[src/rtl/adv_video_timing_if.sv]
// rtl/adv_video_timing_if.sv - framebuffer read port and ADV7513-style video output bundle
interface adv_video_timing_if;
  logic [18:0] PIX_Address;
  logic        PIX_Read;
  logic [23:0] PIX_Data;
  logic        ADV_CLK;
  logic        ADV_DE;
  logic [23:0] ADV_D;
  logic        ADV_Hsync;
  logic        ADV_Vsync;
  logic        FRAME_START;

  modport master (
    output PIX_Address, PIX_Read, ADV_CLK, ADV_DE, ADV_D, ADV_Hsync, ADV_Vsync, FRAME_START,
    input  PIX_Data
  );

  modport slave (
    input  PIX_Address, PIX_Read, ADV_CLK, ADV_DE, ADV_D, ADV_Hsync, ADV_Vsync, FRAME_START,
    output PIX_Data
  );
endinterface

[src/rtl/adv_video_timing.sv]
// rtl/adv_video_timing.sv - hot-plug gated VGA-style timing generator with framebuffer fetch
// Runs at half the system clock; counter -> read -> output pipeline is two pixel ticks deep.
module adv_video_timing #(
  parameter int H_ACTIVE = 640,
  parameter int H_FP     = 16,
  parameter int H_SYNC   = 96,
  parameter int H_BP     = 48,
  parameter int V_ACTIVE = 480,
  parameter int V_FP     = 10,
  parameter int V_SYNC   = 2,
  parameter int V_BP     = 33,
  parameter int SYNC_POL = 0,
  parameter int HPD_DEB  = 1024
) (
  input  logic FPGA_CLK1_50,
  input  logic RST,
  input  logic ADV_HPD,
  adv_video_timing_if.master vif
);
  localparam int H_TOTAL = H_ACTIVE + H_FP + H_SYNC + H_BP;
  localparam int V_TOTAL = V_ACTIVE + V_FP + V_SYNC + V_BP;
  localparam int HW = $clog2(H_TOTAL);
  localparam int VW = $clog2(V_TOTAL);
  localparam int DW = $clog2(HPD_DEB + 1);

  localparam logic [HW-1:0] H_ACT  = HW'(H_ACTIVE);
  localparam logic [HW-1:0] HS_BEG = HW'(H_ACTIVE + H_FP);
  localparam logic [HW-1:0] HS_END = HW'(H_ACTIVE + H_FP + H_SYNC - 1);
  localparam logic [HW-1:0] H_LAST = HW'(H_TOTAL - 1);
  localparam logic [VW-1:0] V_ACT  = VW'(V_ACTIVE);
  localparam logic [VW-1:0] VS_BEG = VW'(V_ACTIVE + V_FP);
  localparam logic [VW-1:0] VS_END = VW'(V_ACTIVE + V_FP + V_SYNC - 1);
  localparam logic [VW-1:0] V_LAST = VW'(V_TOTAL - 1);
  localparam logic [DW-1:0] DEB_LAST = DW'(HPD_DEB - 1);
  localparam logic SYNC_OFF = (SYNC_POL == 0);

  typedef enum logic [1:0] {IDLE, DEBOUNCE, RUN} state_t;

  state_t        state_q, state_d;
  logic          hpd_meta_q, hpd_meta_d, hpd_sync_q, hpd_sync_d;
  logic [DW-1:0] deb_q, deb_d;
  logic          pix_ce_q, pix_ce_d;
  logic [HW-1:0] h_q, h_d;
  logic [VW-1:0] v_q, v_d;
  logic [18:0]   addr_cnt_q, addr_cnt_d;
  logic          s1_active_q, s1_active_d, s1_hs_q, s1_hs_d, s1_vs_q, s1_vs_d, s1_first_q, s1_first_d;
  logic          pix_read_q, pix_read_d;
  logic [18:0]   pix_addr_q, pix_addr_d;
  logic          de_q, de_d, hsync_q, hsync_d, vsync_q, vsync_d;
  logic [23:0]   dat_q, dat_d;
  logic          frame_start_q, frame_start_d, adv_clk_q, adv_clk_d;
  logic          active0, hs0, vs0, first0, run_ok;

  always_comb begin
    hpd_meta_d = ADV_HPD;
    hpd_sync_d = hpd_meta_q;
    state_d    = state_q;
    deb_d      = deb_q;
    case (state_q)
      IDLE: if (hpd_sync_q) begin
        state_d = DEBOUNCE;
        deb_d   = DW'(1);
      end
      // The IDLE clock that first sees HPD counts as debounce sample one.
      DEBOUNCE: if (!hpd_sync_q) begin
        state_d = IDLE;
        deb_d   = '0;
      end else if (deb_q >= DEB_LAST) begin
        state_d = RUN;
        deb_d   = '0;
      end else begin
        deb_d = deb_q + DW'(1);
      end
      RUN:     if (!hpd_sync_q) state_d = IDLE;
      default: state_d = IDLE;
    endcase

    active0 = (h_q < H_ACT) && (v_q < V_ACT);
    hs0     = (h_q >= HS_BEG) && (h_q <= HS_END);
    vs0     = (v_q >= VS_BEG) && (v_q <= VS_END);
    first0  = (h_q == '0) && (v_q == '0);
    run_ok  = (state_q == RUN) && hpd_sync_q;

    pix_ce_d      = pix_ce_q;
    h_d           = h_q;
    v_d           = v_q;
    addr_cnt_d    = addr_cnt_q;
    s1_active_d   = s1_active_q;
    s1_hs_d       = s1_hs_q;
    s1_vs_d       = s1_vs_q;
    s1_first_d    = s1_first_q;
    pix_addr_d    = pix_addr_q;
    de_d          = de_q;
    dat_d         = dat_q;
    hsync_d       = hsync_q;
    vsync_d       = vsync_q;
    pix_read_d    = 1'b0;
    frame_start_d = 1'b0;
    adv_clk_d     = 1'b0;

    // Any exit from RUN (including HPD loss) flushes the whole pipeline at once.
    if (!run_ok) begin
      pix_ce_d    = 1'b0;
      h_d         = '0;
      v_d         = '0;
      addr_cnt_d  = '0;
      s1_active_d = 1'b0;
      s1_hs_d     = 1'b0;
      s1_vs_d     = 1'b0;
      s1_first_d  = 1'b0;
      pix_addr_d  = '0;
      de_d        = 1'b0;
      dat_d       = '0;
      hsync_d     = SYNC_OFF;
      vsync_d     = SYNC_OFF;
    end else begin
      pix_ce_d  = ~pix_ce_q;
      adv_clk_d = ~pix_ce_q;
      if (pix_ce_q) begin
        if (h_q == H_LAST) begin
          h_d = '0;
          v_d = (v_q == V_LAST) ? '0 : v_q + VW'(1);
        end else begin
          h_d = h_q + HW'(1);
        end
        if ((h_q == H_LAST) && (v_q == V_LAST)) addr_cnt_d = '0;
        else if (active0)                       addr_cnt_d = addr_cnt_q + 19'd1;

        s1_active_d = active0;
        s1_hs_d     = hs0;
        s1_vs_d     = vs0;
        s1_first_d  = first0;
        pix_read_d  = active0;
        if (active0) pix_addr_d = addr_cnt_q;

        de_d          = s1_active_q;
        dat_d         = s1_active_q ? vif.PIX_Data : 24'd0;
        hsync_d       = s1_hs_q ^ SYNC_OFF;
        vsync_d       = s1_vs_q ^ SYNC_OFF;
        frame_start_d = s1_first_q;
      end
    end
  end

  always_ff @(posedge FPGA_CLK1_50 or posedge RST) begin
    if (RST) begin
      state_q       <= IDLE;
      hpd_meta_q    <= 1'b0;
      hpd_sync_q    <= 1'b0;
      deb_q         <= '0;
      pix_ce_q      <= 1'b0;
      h_q           <= '0;
      v_q           <= '0;
      addr_cnt_q    <= '0;
      s1_active_q   <= 1'b0;
      s1_hs_q       <= 1'b0;
      s1_vs_q       <= 1'b0;
      s1_first_q    <= 1'b0;
      pix_read_q    <= 1'b0;
      pix_addr_q    <= '0;
      de_q          <= 1'b0;
      dat_q         <= '0;
      hsync_q       <= SYNC_OFF;
      vsync_q       <= SYNC_OFF;
      frame_start_q <= 1'b0;
      adv_clk_q     <= 1'b0;
    end else begin
      state_q       <= state_d;
      hpd_meta_q    <= hpd_meta_d;
      hpd_sync_q    <= hpd_sync_d;
      deb_q         <= deb_d;
      pix_ce_q      <= pix_ce_d;
      h_q           <= h_d;
      v_q           <= v_d;
      addr_cnt_q    <= addr_cnt_d;
      s1_active_q   <= s1_active_d;
      s1_hs_q       <= s1_hs_d;
      s1_vs_q       <= s1_vs_d;
      s1_first_q    <= s1_first_d;
      pix_read_q    <= pix_read_d;
      pix_addr_q    <= pix_addr_d;
      de_q          <= de_d;
      dat_q         <= dat_d;
      hsync_q       <= hsync_d;
      vsync_q       <= vsync_d;
      frame_start_q <= frame_start_d;
      adv_clk_q     <= adv_clk_d;
    end
  end

  assign vif.PIX_Address = pix_addr_q;
  assign vif.PIX_Read    = pix_read_q;
  assign vif.ADV_CLK     = adv_clk_q;
  assign vif.ADV_DE      = de_q;
  assign vif.ADV_D       = dat_q;
  assign vif.ADV_Hsync   = hsync_q;
  assign vif.ADV_Vsync   = vsync_q;
  assign vif.FRAME_START = frame_start_q;
endmodule

[src/flat_wrapper.sv]
// flat-port wrapper written by rule: the top's interface ports become plain ports
module adv_video_timing_flat 
#(
  parameter int H_ACTIVE = 640,
  parameter int H_FP     = 16,
  parameter int H_SYNC   = 96,
  parameter int H_BP     = 48,
  parameter int V_ACTIVE = 480,
  parameter int V_FP     = 10,
  parameter int V_SYNC   = 2,
  parameter int V_BP     = 33,
  parameter int SYNC_POL = 0,
  parameter int HPD_DEB  = 1024
)
  (FPGA_CLK1_50, RST, ADV_HPD, vif_PIX_Address, vif_PIX_Read, vif_ADV_CLK, vif_ADV_DE, vif_ADV_D, vif_ADV_Hsync, vif_ADV_Vsync, vif_FRAME_START, vif_PIX_Data);
  adv_video_timing_if vif_i ();
  input  logic FPGA_CLK1_50;
  input  logic RST;
  input  logic ADV_HPD;
  output wire logic [$bits(vif_i.PIX_Address)-1:0] vif_PIX_Address;
  output wire logic [$bits(vif_i.PIX_Read)-1:0] vif_PIX_Read;
  output wire logic [$bits(vif_i.ADV_CLK)-1:0] vif_ADV_CLK;
  output wire logic [$bits(vif_i.ADV_DE)-1:0] vif_ADV_DE;
  output wire logic [$bits(vif_i.ADV_D)-1:0] vif_ADV_D;
  output wire logic [$bits(vif_i.ADV_Hsync)-1:0] vif_ADV_Hsync;
  output wire logic [$bits(vif_i.ADV_Vsync)-1:0] vif_ADV_Vsync;
  output wire logic [$bits(vif_i.FRAME_START)-1:0] vif_FRAME_START;
  input wire logic [$bits(vif_i.PIX_Data)-1:0] vif_PIX_Data;
  assign vif_PIX_Address = vif_i.PIX_Address;
  assign vif_PIX_Read = vif_i.PIX_Read;
  assign vif_ADV_CLK = vif_i.ADV_CLK;
  assign vif_ADV_DE = vif_i.ADV_DE;
  assign vif_ADV_D = vif_i.ADV_D;
  assign vif_ADV_Hsync = vif_i.ADV_Hsync;
  assign vif_ADV_Vsync = vif_i.ADV_Vsync;
  assign vif_FRAME_START = vif_i.FRAME_START;
  assign vif_i.PIX_Data = vif_PIX_Data;
  adv_video_timing #(.H_ACTIVE(H_ACTIVE), .H_FP(H_FP), .H_SYNC(H_SYNC), .H_BP(H_BP), .V_ACTIVE(V_ACTIVE), .V_FP(V_FP), .V_SYNC(V_SYNC), .V_BP(V_BP), .SYNC_POL(SYNC_POL), .HPD_DEB(HPD_DEB)) u_core (.FPGA_CLK1_50(FPGA_CLK1_50), .RST(RST), .ADV_HPD(ADV_HPD), .vif(vif_i));
endmodule
[config.mk]
export PLATFORM = ihp-sg13g2
export DESIGN_NAME = adv_video_timing_flat
export DESIGN_NICKNAME = d
export VERILOG_FILES = /design/src/rtl/adv_video_timing_if.sv /design/src/rtl/adv_video_timing.sv /design/src/flat_wrapper.sv
export SDC_FILE = /design/constraint.sdc
export NUM_CORES = 1
export LEC_CHECK = 0
export BUFFER_PORTS_ARGS = -buffer_cell sg13g2_buf_2
export CAP_MARGIN = 40
export CORE_ASPECT_RATIO = 0.7
export CORE_MARGIN = 18
export CORE_UTILIZATION = 25
export CTS_CLUSTER_SIZE = 7
export DETAILED_ROUTE_END_ITERATION = 16
export HOLD_SLACK_MARGIN = 0.06
export PLACE_DENSITY_LB_ADDON = 0.05
export SLEW_MARGIN = 20
export SYNTH_ARGS = -nofsm -noshare
export SYNTH_HDL_FRONTEND = slang
export SYNTH_SLANG_ARGS = --single-unit
[constraint.sdc]
create_clock -name FPGA_CLK1_50 -period 2.3 [get_ports FPGA_CLK1_50]
set_clock_uncertainty 0.2 [all_clocks]
set_input_delay 0.23 -clock FPGA_CLK1_50 [delete_from_list [all_inputs] [get_ports FPGA_CLK1_50]]
set_output_delay 0.23 -clock FPGA_CLK1_50 [all_outputs]
set_load 0.05 [all_outputs]
* Yosys cells after proc, flatten, opt, wreduce, memory -nomap -nowiden
Index checks and enable logic that the tools add are counted.
** Word-level totals
- Bits in registers :: 107
- Output and inout bits :: 49
** Operators by class
- Add/sub/neg operators :: 4
- $lt $le $gt $ge :: 7
- Eq/ne operators :: 11
- Muxes and demuxes :: 45
- Bitwise logic cells :: 3
- Reductions and logical operators :: 15
** Operators with widths (count)
- $mux W19 :: 7
- $mux W24 :: 3
- $mux W10 :: 7
- $mux W11 :: 3
- $pmux W11 S2 :: 1
- $add A10 B1 Y10 const B :: 2
- $eq A10 B10 Y1 const B :: 2
- $logic_not A10 Y1 :: 2
- $add A19 B1 Y19 const B :: 1
- $mux W1 :: 19
- $add A11 B1 Y11 const B :: 1
- $ge A11 B10 Y1 const B :: 1
- $ge A10 B10 Y1 const B :: 1
- $ge A10 B9 Y1 const B :: 1
- $le A10 B10 Y1 const B :: 1
- $le A10 B9 Y1 const B :: 1
- $lt A10 B10 Y1 const B :: 1
- $lt A10 B9 Y1 const B :: 1
- $mux W2 :: 4
- $reduce_and A2 Y1 :: 4
- $logic_and A1 B1 Y1 :: 6
- $ne A2 B1 Y1 const B :: 3
- $pmux W2 S3 :: 1
- $ne A2 B2 Y1 const B :: 2
- other kinds (8) :: 10

* Longest topological paths before layout
Gate-level depths: netlist (run 1).
- Depth in word-level cells :: 6
- Depth in mapped cells :: 9
- Mapped depth without buffers :: 5

* Worst setup path before layout (run 1)
OpenSTA, ideal clock, no wires.
- Path kind :: flip-flop to flip-flop
- Start :: register u_core.vif.ADV_CLK (netlist name)
- End :: register u_core.addr_cnt_q[7]
- Setup time :: 0.122 ns
- Arrival time :: 1.380 ns
- Required time :: 1.978 ns
- Path slack :: 0.599 ns
- Stages on the path, launching flop included :: 7
- Path through :: dfrbpq_1 > nand3_1 > nor4_2 > a221oi_1 > buf_4 > nor4_1 > mux2_1
** RTL lines
- end signal, assigned :: RTL line adv_video_timing.sv:175 : addr_cnt_q <= addr_cnt_d;
- end, declared :: RTL line adv_video_timing.sv:45 : logic [18:0] addr_cnt_q, addr_cnt_d;

==> metrics.cfg, run 1 <==
[placement]
dpl.hpwl_mm = 13.72
port_buffers = 75
routabilityCongestion = 0.5181
post-place-cells = 588

[sta]
finalCritPeriodShare = 0.8064
rsz0062_at_grt = no
drv_fanout = 1
period_needed_ns = 1.855
worst_pin_slew_ns = 0.3633
setup-tns-final_ns = 0
finalHoldWorstSlack_ns = 0.08613
finalHoldViolCount = 0
drv_slew = 0
slew_headroom = 0.8551
max_clock_freq_mhz = 539.2
finalSetupViolCount = 0

[final_layout]
synthToLayoutAreaGrowth_pct = 21.44
final_core_util = 0.3104
drive_above_1_share = 0.1554
diodes = 0
fin_cells = 637
num-nets-final = 660

[clocking]
clkTransAtPathRegs_ns = 0.03
numCtsBuffers = 17
insertion_delay_ns = 0.30
cts_tree = built
root_buffer = buf_8
clockBufferDepth = 2
cts_sinks = 106
cts_max_level = 4

[setup_path]
critical_path_class = register to register
cp.arrival_ns = 1.83
cp-end-kind = register
rr_endpoint = u_core.addr_cnt_q[8]
reg2reg_depth = 7
reg2reg_slack_ns = 0.45
worst-path-max-fanout = 8
critPathLaunchType = register
regToRegStartpoint = u_core.vif.ADV_CLK
required_ns = 2.28

[synth]
synth_top_area_cell = dfrbpq_1
synth.net_count = 527
synth_ff_type = dfrbpq_1
synth_compound_area_frac = 0.1156
synth_cell_types = 31
synth.area.mux_share = 0.02031
syn_avg_cell_area_sq_um = 17.87
synth_common_cells = dfrbpq_1 (106), inv_1 (63), a22oi_1 (44)
synth-simple-area-share = 0.1779
synth-seq-cells = 106
synth.top_cell.area_share = 0.5812
synth_comb_area_leader = simple AND/OR/NAND/NOR gates
synth-seq-area-share = 0.5812
yosys_warnings = 1
synth.most_common_cell = dfrbpq_1
syn_inst = 500
synthXorXnorAreaFrac = 0.02924
synth.cell_area_sq_um = 8936
synth_area_leaders = dfrbpq_1 (58%), a22oi_1 (5.3%), inv_1 (3.8%)

[floorplanning]
die-area_sq_um = 50870
coreArea_sq_um = 34960
die_w_um = 262.0
io_pins = 76
start_util = 0.2556
die_h_um = 194.2
tap-cell-count = 0
std_cell_rows = 41

[job]
timing.max_cap.violations = 0

[detailed_routing]
first_pass_iters = 4
drtIter0Drc = 166
drc = 0
viasPerCell = 6.113
wl_per_cell_um = 28.59
num_vias = 3894
routed_wirelength_mm = 18.21
antenna_left = 0

[power]
total_power_uw = 4198
peakVddDrop_mv = 3.039
cellPowerDensity_nw_per_um2 = 386.8
p_leak_uw = 1.554

[hold_path]
whs_endpoint = u_core.vif.FRAME_START
whs_path_depth = 1
hold_path_class = register to register
worstHoldStart = u_core.s1_first_q

[global_routing]
grtUsageTotal = 0.04951
gr-total-overflow = 0
grt_max_degree = 17
antenna_found_initial = 0
grt_first_pass_wirelength_mm = 28.68
grt_pass1_vias = 4413

[run_status]
violations = fanout limit
outcome = complete, but fails checks

==> how the worst max path moves through the flow <==
stage / start / depth (start not counted) / to
floorplan: u_core.vif.ADV_CLK / 6 / u_core.addr_cnt_q[7]
global placement: u_core.vif.ADV_CLK / 7 / u_core.addr_cnt_q[11]
detailed placement: u_core.vif.ADV_CLK / 7 / u_core.addr_cnt_q[8]
CTS: u_core.vif.ADV_CLK / 7 / u_core.addr_cnt_q[8]
global route: u_core.vif.ADV_CLK / 6 / u_core.addr_cnt_q[7]
finish: u_core.vif.ADV_CLK / 7 / u_core.addr_cnt_q[8]
==> layer usage <==
metal	track usage	up-vias	wire, um
Metal1	-	2058	-
Metal2	0.1032	1811	8469
Metal3	0.09506	25	9618
Metal4	0.0002636	0	122
Metal5	0	-	0
==> per-stage QoR <==
stage / cell area [sq um] / setup slack (ns)
global route: 10850 / 0.2637
global placement: 9645 / 0.4980
floorplan: 8938 / 0.5985
CTS: 10850 / 0.4301
finish: 10850 / 0.4452
detailed placement: 9645 / 0.4378
==> flip-flops by register name (all words and copies together), names as in the netlist, 2 cells and up <==
signal / flops
u_core.vif.ADV_D: 24
u_core.addr_cnt_q: 19
u_core.vif.PIX_Address: 19
u_core.deb_q: 10
u_core.h_q: 10
u_core.v_q: 10
u_core.state_q: 2
==> what timing repair did <==
action	in CTS	in global routing
endpoints found under the hold margin	26	0
hold buffers	26	0
setup buffers	0	0
gates resized for setup	0	0
==> cells in the final DEF (no fill, tap or decap), types with 8 or more instances in the layout <==
| cell type | n |
|---|---|
| a21oi_1 | 24 |
| a22oi_1 | 44 |
| buf_1 | 46 |
| buf_16 | 16 |
| buf_2 | 78 |
| dfrbpq_1 | 106 |
| dlygate4sd3_1 | 26 |
| inv_1 | 68 |
| mux2_1 | 10 |
| nand2_1 | 21 |
| nand2b_1 | 9 |
| nand3_1 | 14 |
| nand4_1 | 12 |
| nor2_1 | 40 |
| nor4_1 | 8 |
| o21ai_1 | 24 |
| or3_1 | 16 |
| xnor2_1 | 11 |
==> worst max-delay path, stage by stage (launching register included) <==
cell	delay, ns
dfrbpq_1	0.24
nand3_1	0.21
nor4_2	0.33
a221oi_1	0.19
buf_1	0.16
buf_1	0.16
or3_1	0.18
a21oi_1	0.07
==> area by class of cell <==
type / count / area [sq um]
clock buffer: 17 / 749.3
clock inverter: 6 / 32.66
fill: 2328 / 24110
inverter: 63 / 344.7
multi-input combinational: 295 / 3066
sequential: 106 / 5193
timing repair buffer: 150 / 1466
==> kinds of logic after synthesis <==
kind of cell,after synthesis
AND/OR/NAND/NOR,166
flip-flops,106
AO/OA/AOI/OAI,101
buffers and inverters,99
XOR/XNOR,18
multiplexers,10
==> report_power, final <==
group,total [uW],switching [uW],internal (uW)
Sequential,2510,5.49,2500
Combinational,86.6,41.4,45.1
Clock,1610,555,1050
Total,4200,602,3590
(Power assumes the default switching activity.)
==> run 2: changes to the inputs <==
- clock period: 2.3 -> 1.7 ns (I/O delays scaled with it)
==> run 2 against run 1 <==
  * The run still ends with fanout limit unresolved
  * Highest routed layer unchanged
  * Final area grew 3.4%
  * Via count grew 2.5%
  * Largest cell class unchanged
  * First-iteration DRC count shrank 51%
  * Global-route usage shrank 0.074 points
  * Non-clock buffer count grew 35
  * Die area is the same
  * Worst setup slack lost 0.36 ns
  * Clock-buffer cell count is the same
  * Wire length shrank 0.40%
  * Sequential cell count is the same
  * Hold slack lost 0.0042 ns
  * Combinational power grew 42%
==> metrics.cfg, run 2 (synthesized netlist as in run 1, its figures left out) <==
[final_layout]
largest_reg_flops = 24  ; unchanged
num-nets-final = 695  ; was 660
layout_commonest_cell = dfrbpq_1  ; unchanged
diodes = 0  ; unchanged
register_area_sq_um = 5193  ; unchanged
nFillCells = 2303  ; was 2328
fin_cells = 672  ; was 637
final_cell_mix = dfrbpq_1 (106), buf_2 (87), inv_1 (68), buf_1 (64), a22oi_1 (44)  ; was dfrbpq_1 (106), buf_2 (78), inv_1 (68), buf_1 (46), a22oi_1 (44)
drive_above_1_share = 0.1726  ; was 0.1554
synthToLayoutAreaGrowth_pct = 25.56  ; was 21.44%
multi_input_area_sq_um = 3077  ; was 3066 sq um

[setup_path]
required_ns = 1.68  ; was 2.28 ns
rr_endpoint = u_core.addr_cnt_q[7]  ; was u_core.addr_cnt_q[8]
reg2reg_depth = 7  ; unchanged
reg2reg_slack_ns = 0.08  ; was 0.45 ns
critical_path_class = register to register  ; unchanged
critPathLaunchType = register  ; unchanged
crit_path_end = u_core.addr_cnt_q[7]  ; was u_core.addr_cnt_q[8]
cp.arrival_ns = 1.59  ; was 1.83 ns
crit_start = u_core.v_q[0]  ; was u_core.vif.ADV_CLK
cp-end-kind = register  ; unchanged
regToRegStartpoint = u_core.v_q[0]  ; was u_core.vif.ADV_CLK
worst-path-max-fanout = 7  ; was 8

[placement]
port_buffers = 75  ; unchanged
preCtsSetupSlack_ns = 0.07135  ; was 0.4378 ns
routabilityCongestion = 0.4632  ; was 0.5181
post-place-cells = 618  ; was 588
dpl.hpwl_mm = 13.77  ; was 13.72 mm

[detailed_routing]
first_pass_iters = 6  ; was 4
drtIter0Drc = 82  ; was 166
drc = 0  ; unchanged
wl_per_cell_um = 26.99  ; was 28.59 um
routed_wirelength_mm = 18.14  ; was 18.21 mm
viasPerCell = 5.942  ; was 6.113
num_vias = 3993  ; was 3894
antenna_left = 0  ; unchanged

[floorplanning]
start_util = 0.2556  ; unchanged
io_pins = 76  ; unchanged
coreArea_sq_um = 34960  ; unchanged
std_cell_rows = 41  ; unchanged
die_h_um = 194.2  ; unchanged
tap-cell-count = 0  ; unchanged
die_w_um = 262.0  ; unchanged
die-area_sq_um = 50870  ; unchanged

[clocking]
clkTransAtPathRegs_ns = 0.03  ; about the same
numCtsBuffers = 17  ; unchanged
cts_tree = built  ; unchanged
cts_max_level = 4  ; unchanged
root_buffer = buf_8  ; unchanged
cts_sinks = 106  ; unchanged
insertion_delay_ns = 0.29  ; was 0.30 ns
clockBufferDepth = 2  ; unchanged

[sta]
drv_fanout = 1  ; unchanged
finalSetupViolCount = 0  ; unchanged
period_needed_ns = 1.616  ; was 1.855 ns
drv_slew = 0  ; unchanged
worst_pin_slew_ns = 0.3008  ; was 0.3633 ns
rsz0062_at_grt = no  ; unchanged
finalCritPeriodShare = 0.9506  ; was 0.8064
finalHoldViolCount = 0  ; unchanged
slew_headroom = 0.8800  ; was 0.8551
setup-tns-final_ns = 0  ; unchanged
setup_slack_ns = 0.08400  ; was 0.4452 ns
max_clock_freq_mhz = 618.8  ; was 539.2 MHz

[job]
timing.max_cap.violations = 0  ; unchanged

[global_routing]
grt_pass1_vias = 4390  ; was 4413
antenna_found_initial = 0  ; unchanged
grtUsageTotal = 0.04877  ; was 0.04951
gr-total-overflow = 0  ; unchanged
grt_max_degree = 17  ; unchanged
grt_first_pass_wirelength_mm = 28.66  ; was 28.68 mm

[power]
cellPowerDensity_nw_per_um2 = 505.2  ; was 386.8 nW/um^2
total_power_uw = 5669  ; was 4198 uW
p_leak_uw = 1.539  ; was 1.554 uW
peakVddDrop_mv = 4.313  ; was 3.039 mV

[run_status]
violations = fanout limit  ; unchanged
outcome = complete, but fails checks  ; unchanged

[hold_path]
hold_path_class = register to register  ; unchanged

-- run 2: repair_timing --
action,in CTS,in global routing
gates resized for setup,0,2
hold buffers,27,0
setup endpoints to repair,0,13
hold endpoints to repair,28,0
setup buffers,0,4
-- run 2: worst max-delay path, cell delays in order (launching register included) --
cell	delay, ns
dfrbpq_1	0.22
or4_1	0.24
nor4_2	0.16
a221oi_1	0.12
buf_4	0.12
buf_1	0.07
nor4_1	0.17
mux2_1	0.19
-- run 2: worst min-delay path by stage --
stage	slack, ns	end	depth (start not counted)	startpoint
after floorplan	-0.02	u_core.hpd_sync_q	0	u_core.hpd_meta_q
after global placement	-0.003	u_core.hpd_sync_q	0	u_core.hpd_meta_q
after detailed placement	-0.008	u_core.hpd_sync_q	0	u_core.hpd_meta_q
after CTS	0.08	u_core.vif.FRAME_START	1	u_core.s1_first_q
after global routing	0.09	u_core.vif.FRAME_START	1	u_core.s1_first_q
final	0.08	u_core.vif.FRAME_START	1	u_core.s1_first_q
-- run 2: through the flow --
| stage | cell area (sq um) | hold slack (ns) | util |
|---|---|---|---|
| after CTS | 11170 | 0.08435 | 0.3196 |
| after global routing | 11220 | 0.09115 | 0.3209 |
| after detailed placement | 9952 | -0.008366 | 0.2846 |
| after global placement | 9952 | -0.002769 | 0.2846 |
| after floorplan | 8938 | -0.01642 | - |
| final | 11220 | 0.08188 | 0.3209 |
-- run 2: area by class of cell --
type / instances / share of cell area
Clock buffer: 17 / 0.06679
Timing Repair Buffer: 185 / 0.1625
Inverter: 63 / 0.03072
Clock inverter: 6 / 0.002911
Multi-Input combinational cell: 295 / 0.2743
Sequential cell: 106 / 0.4628
-- run 2: routing by layer --
metal   global-route usage  routed length [um]
Metal5                   0                   0
Metal3             0.08768                8756
Metal2              0.1089                9213
Metal4           0.0008788                 166
-- run 2: report_power, final --
group | total, uW | switching [uW] | internal, uW
registers | 3390 | 6.25 | 3380
clock network | 2160 | 737 | 1420
logic | 123 | 57.8 | 65.0
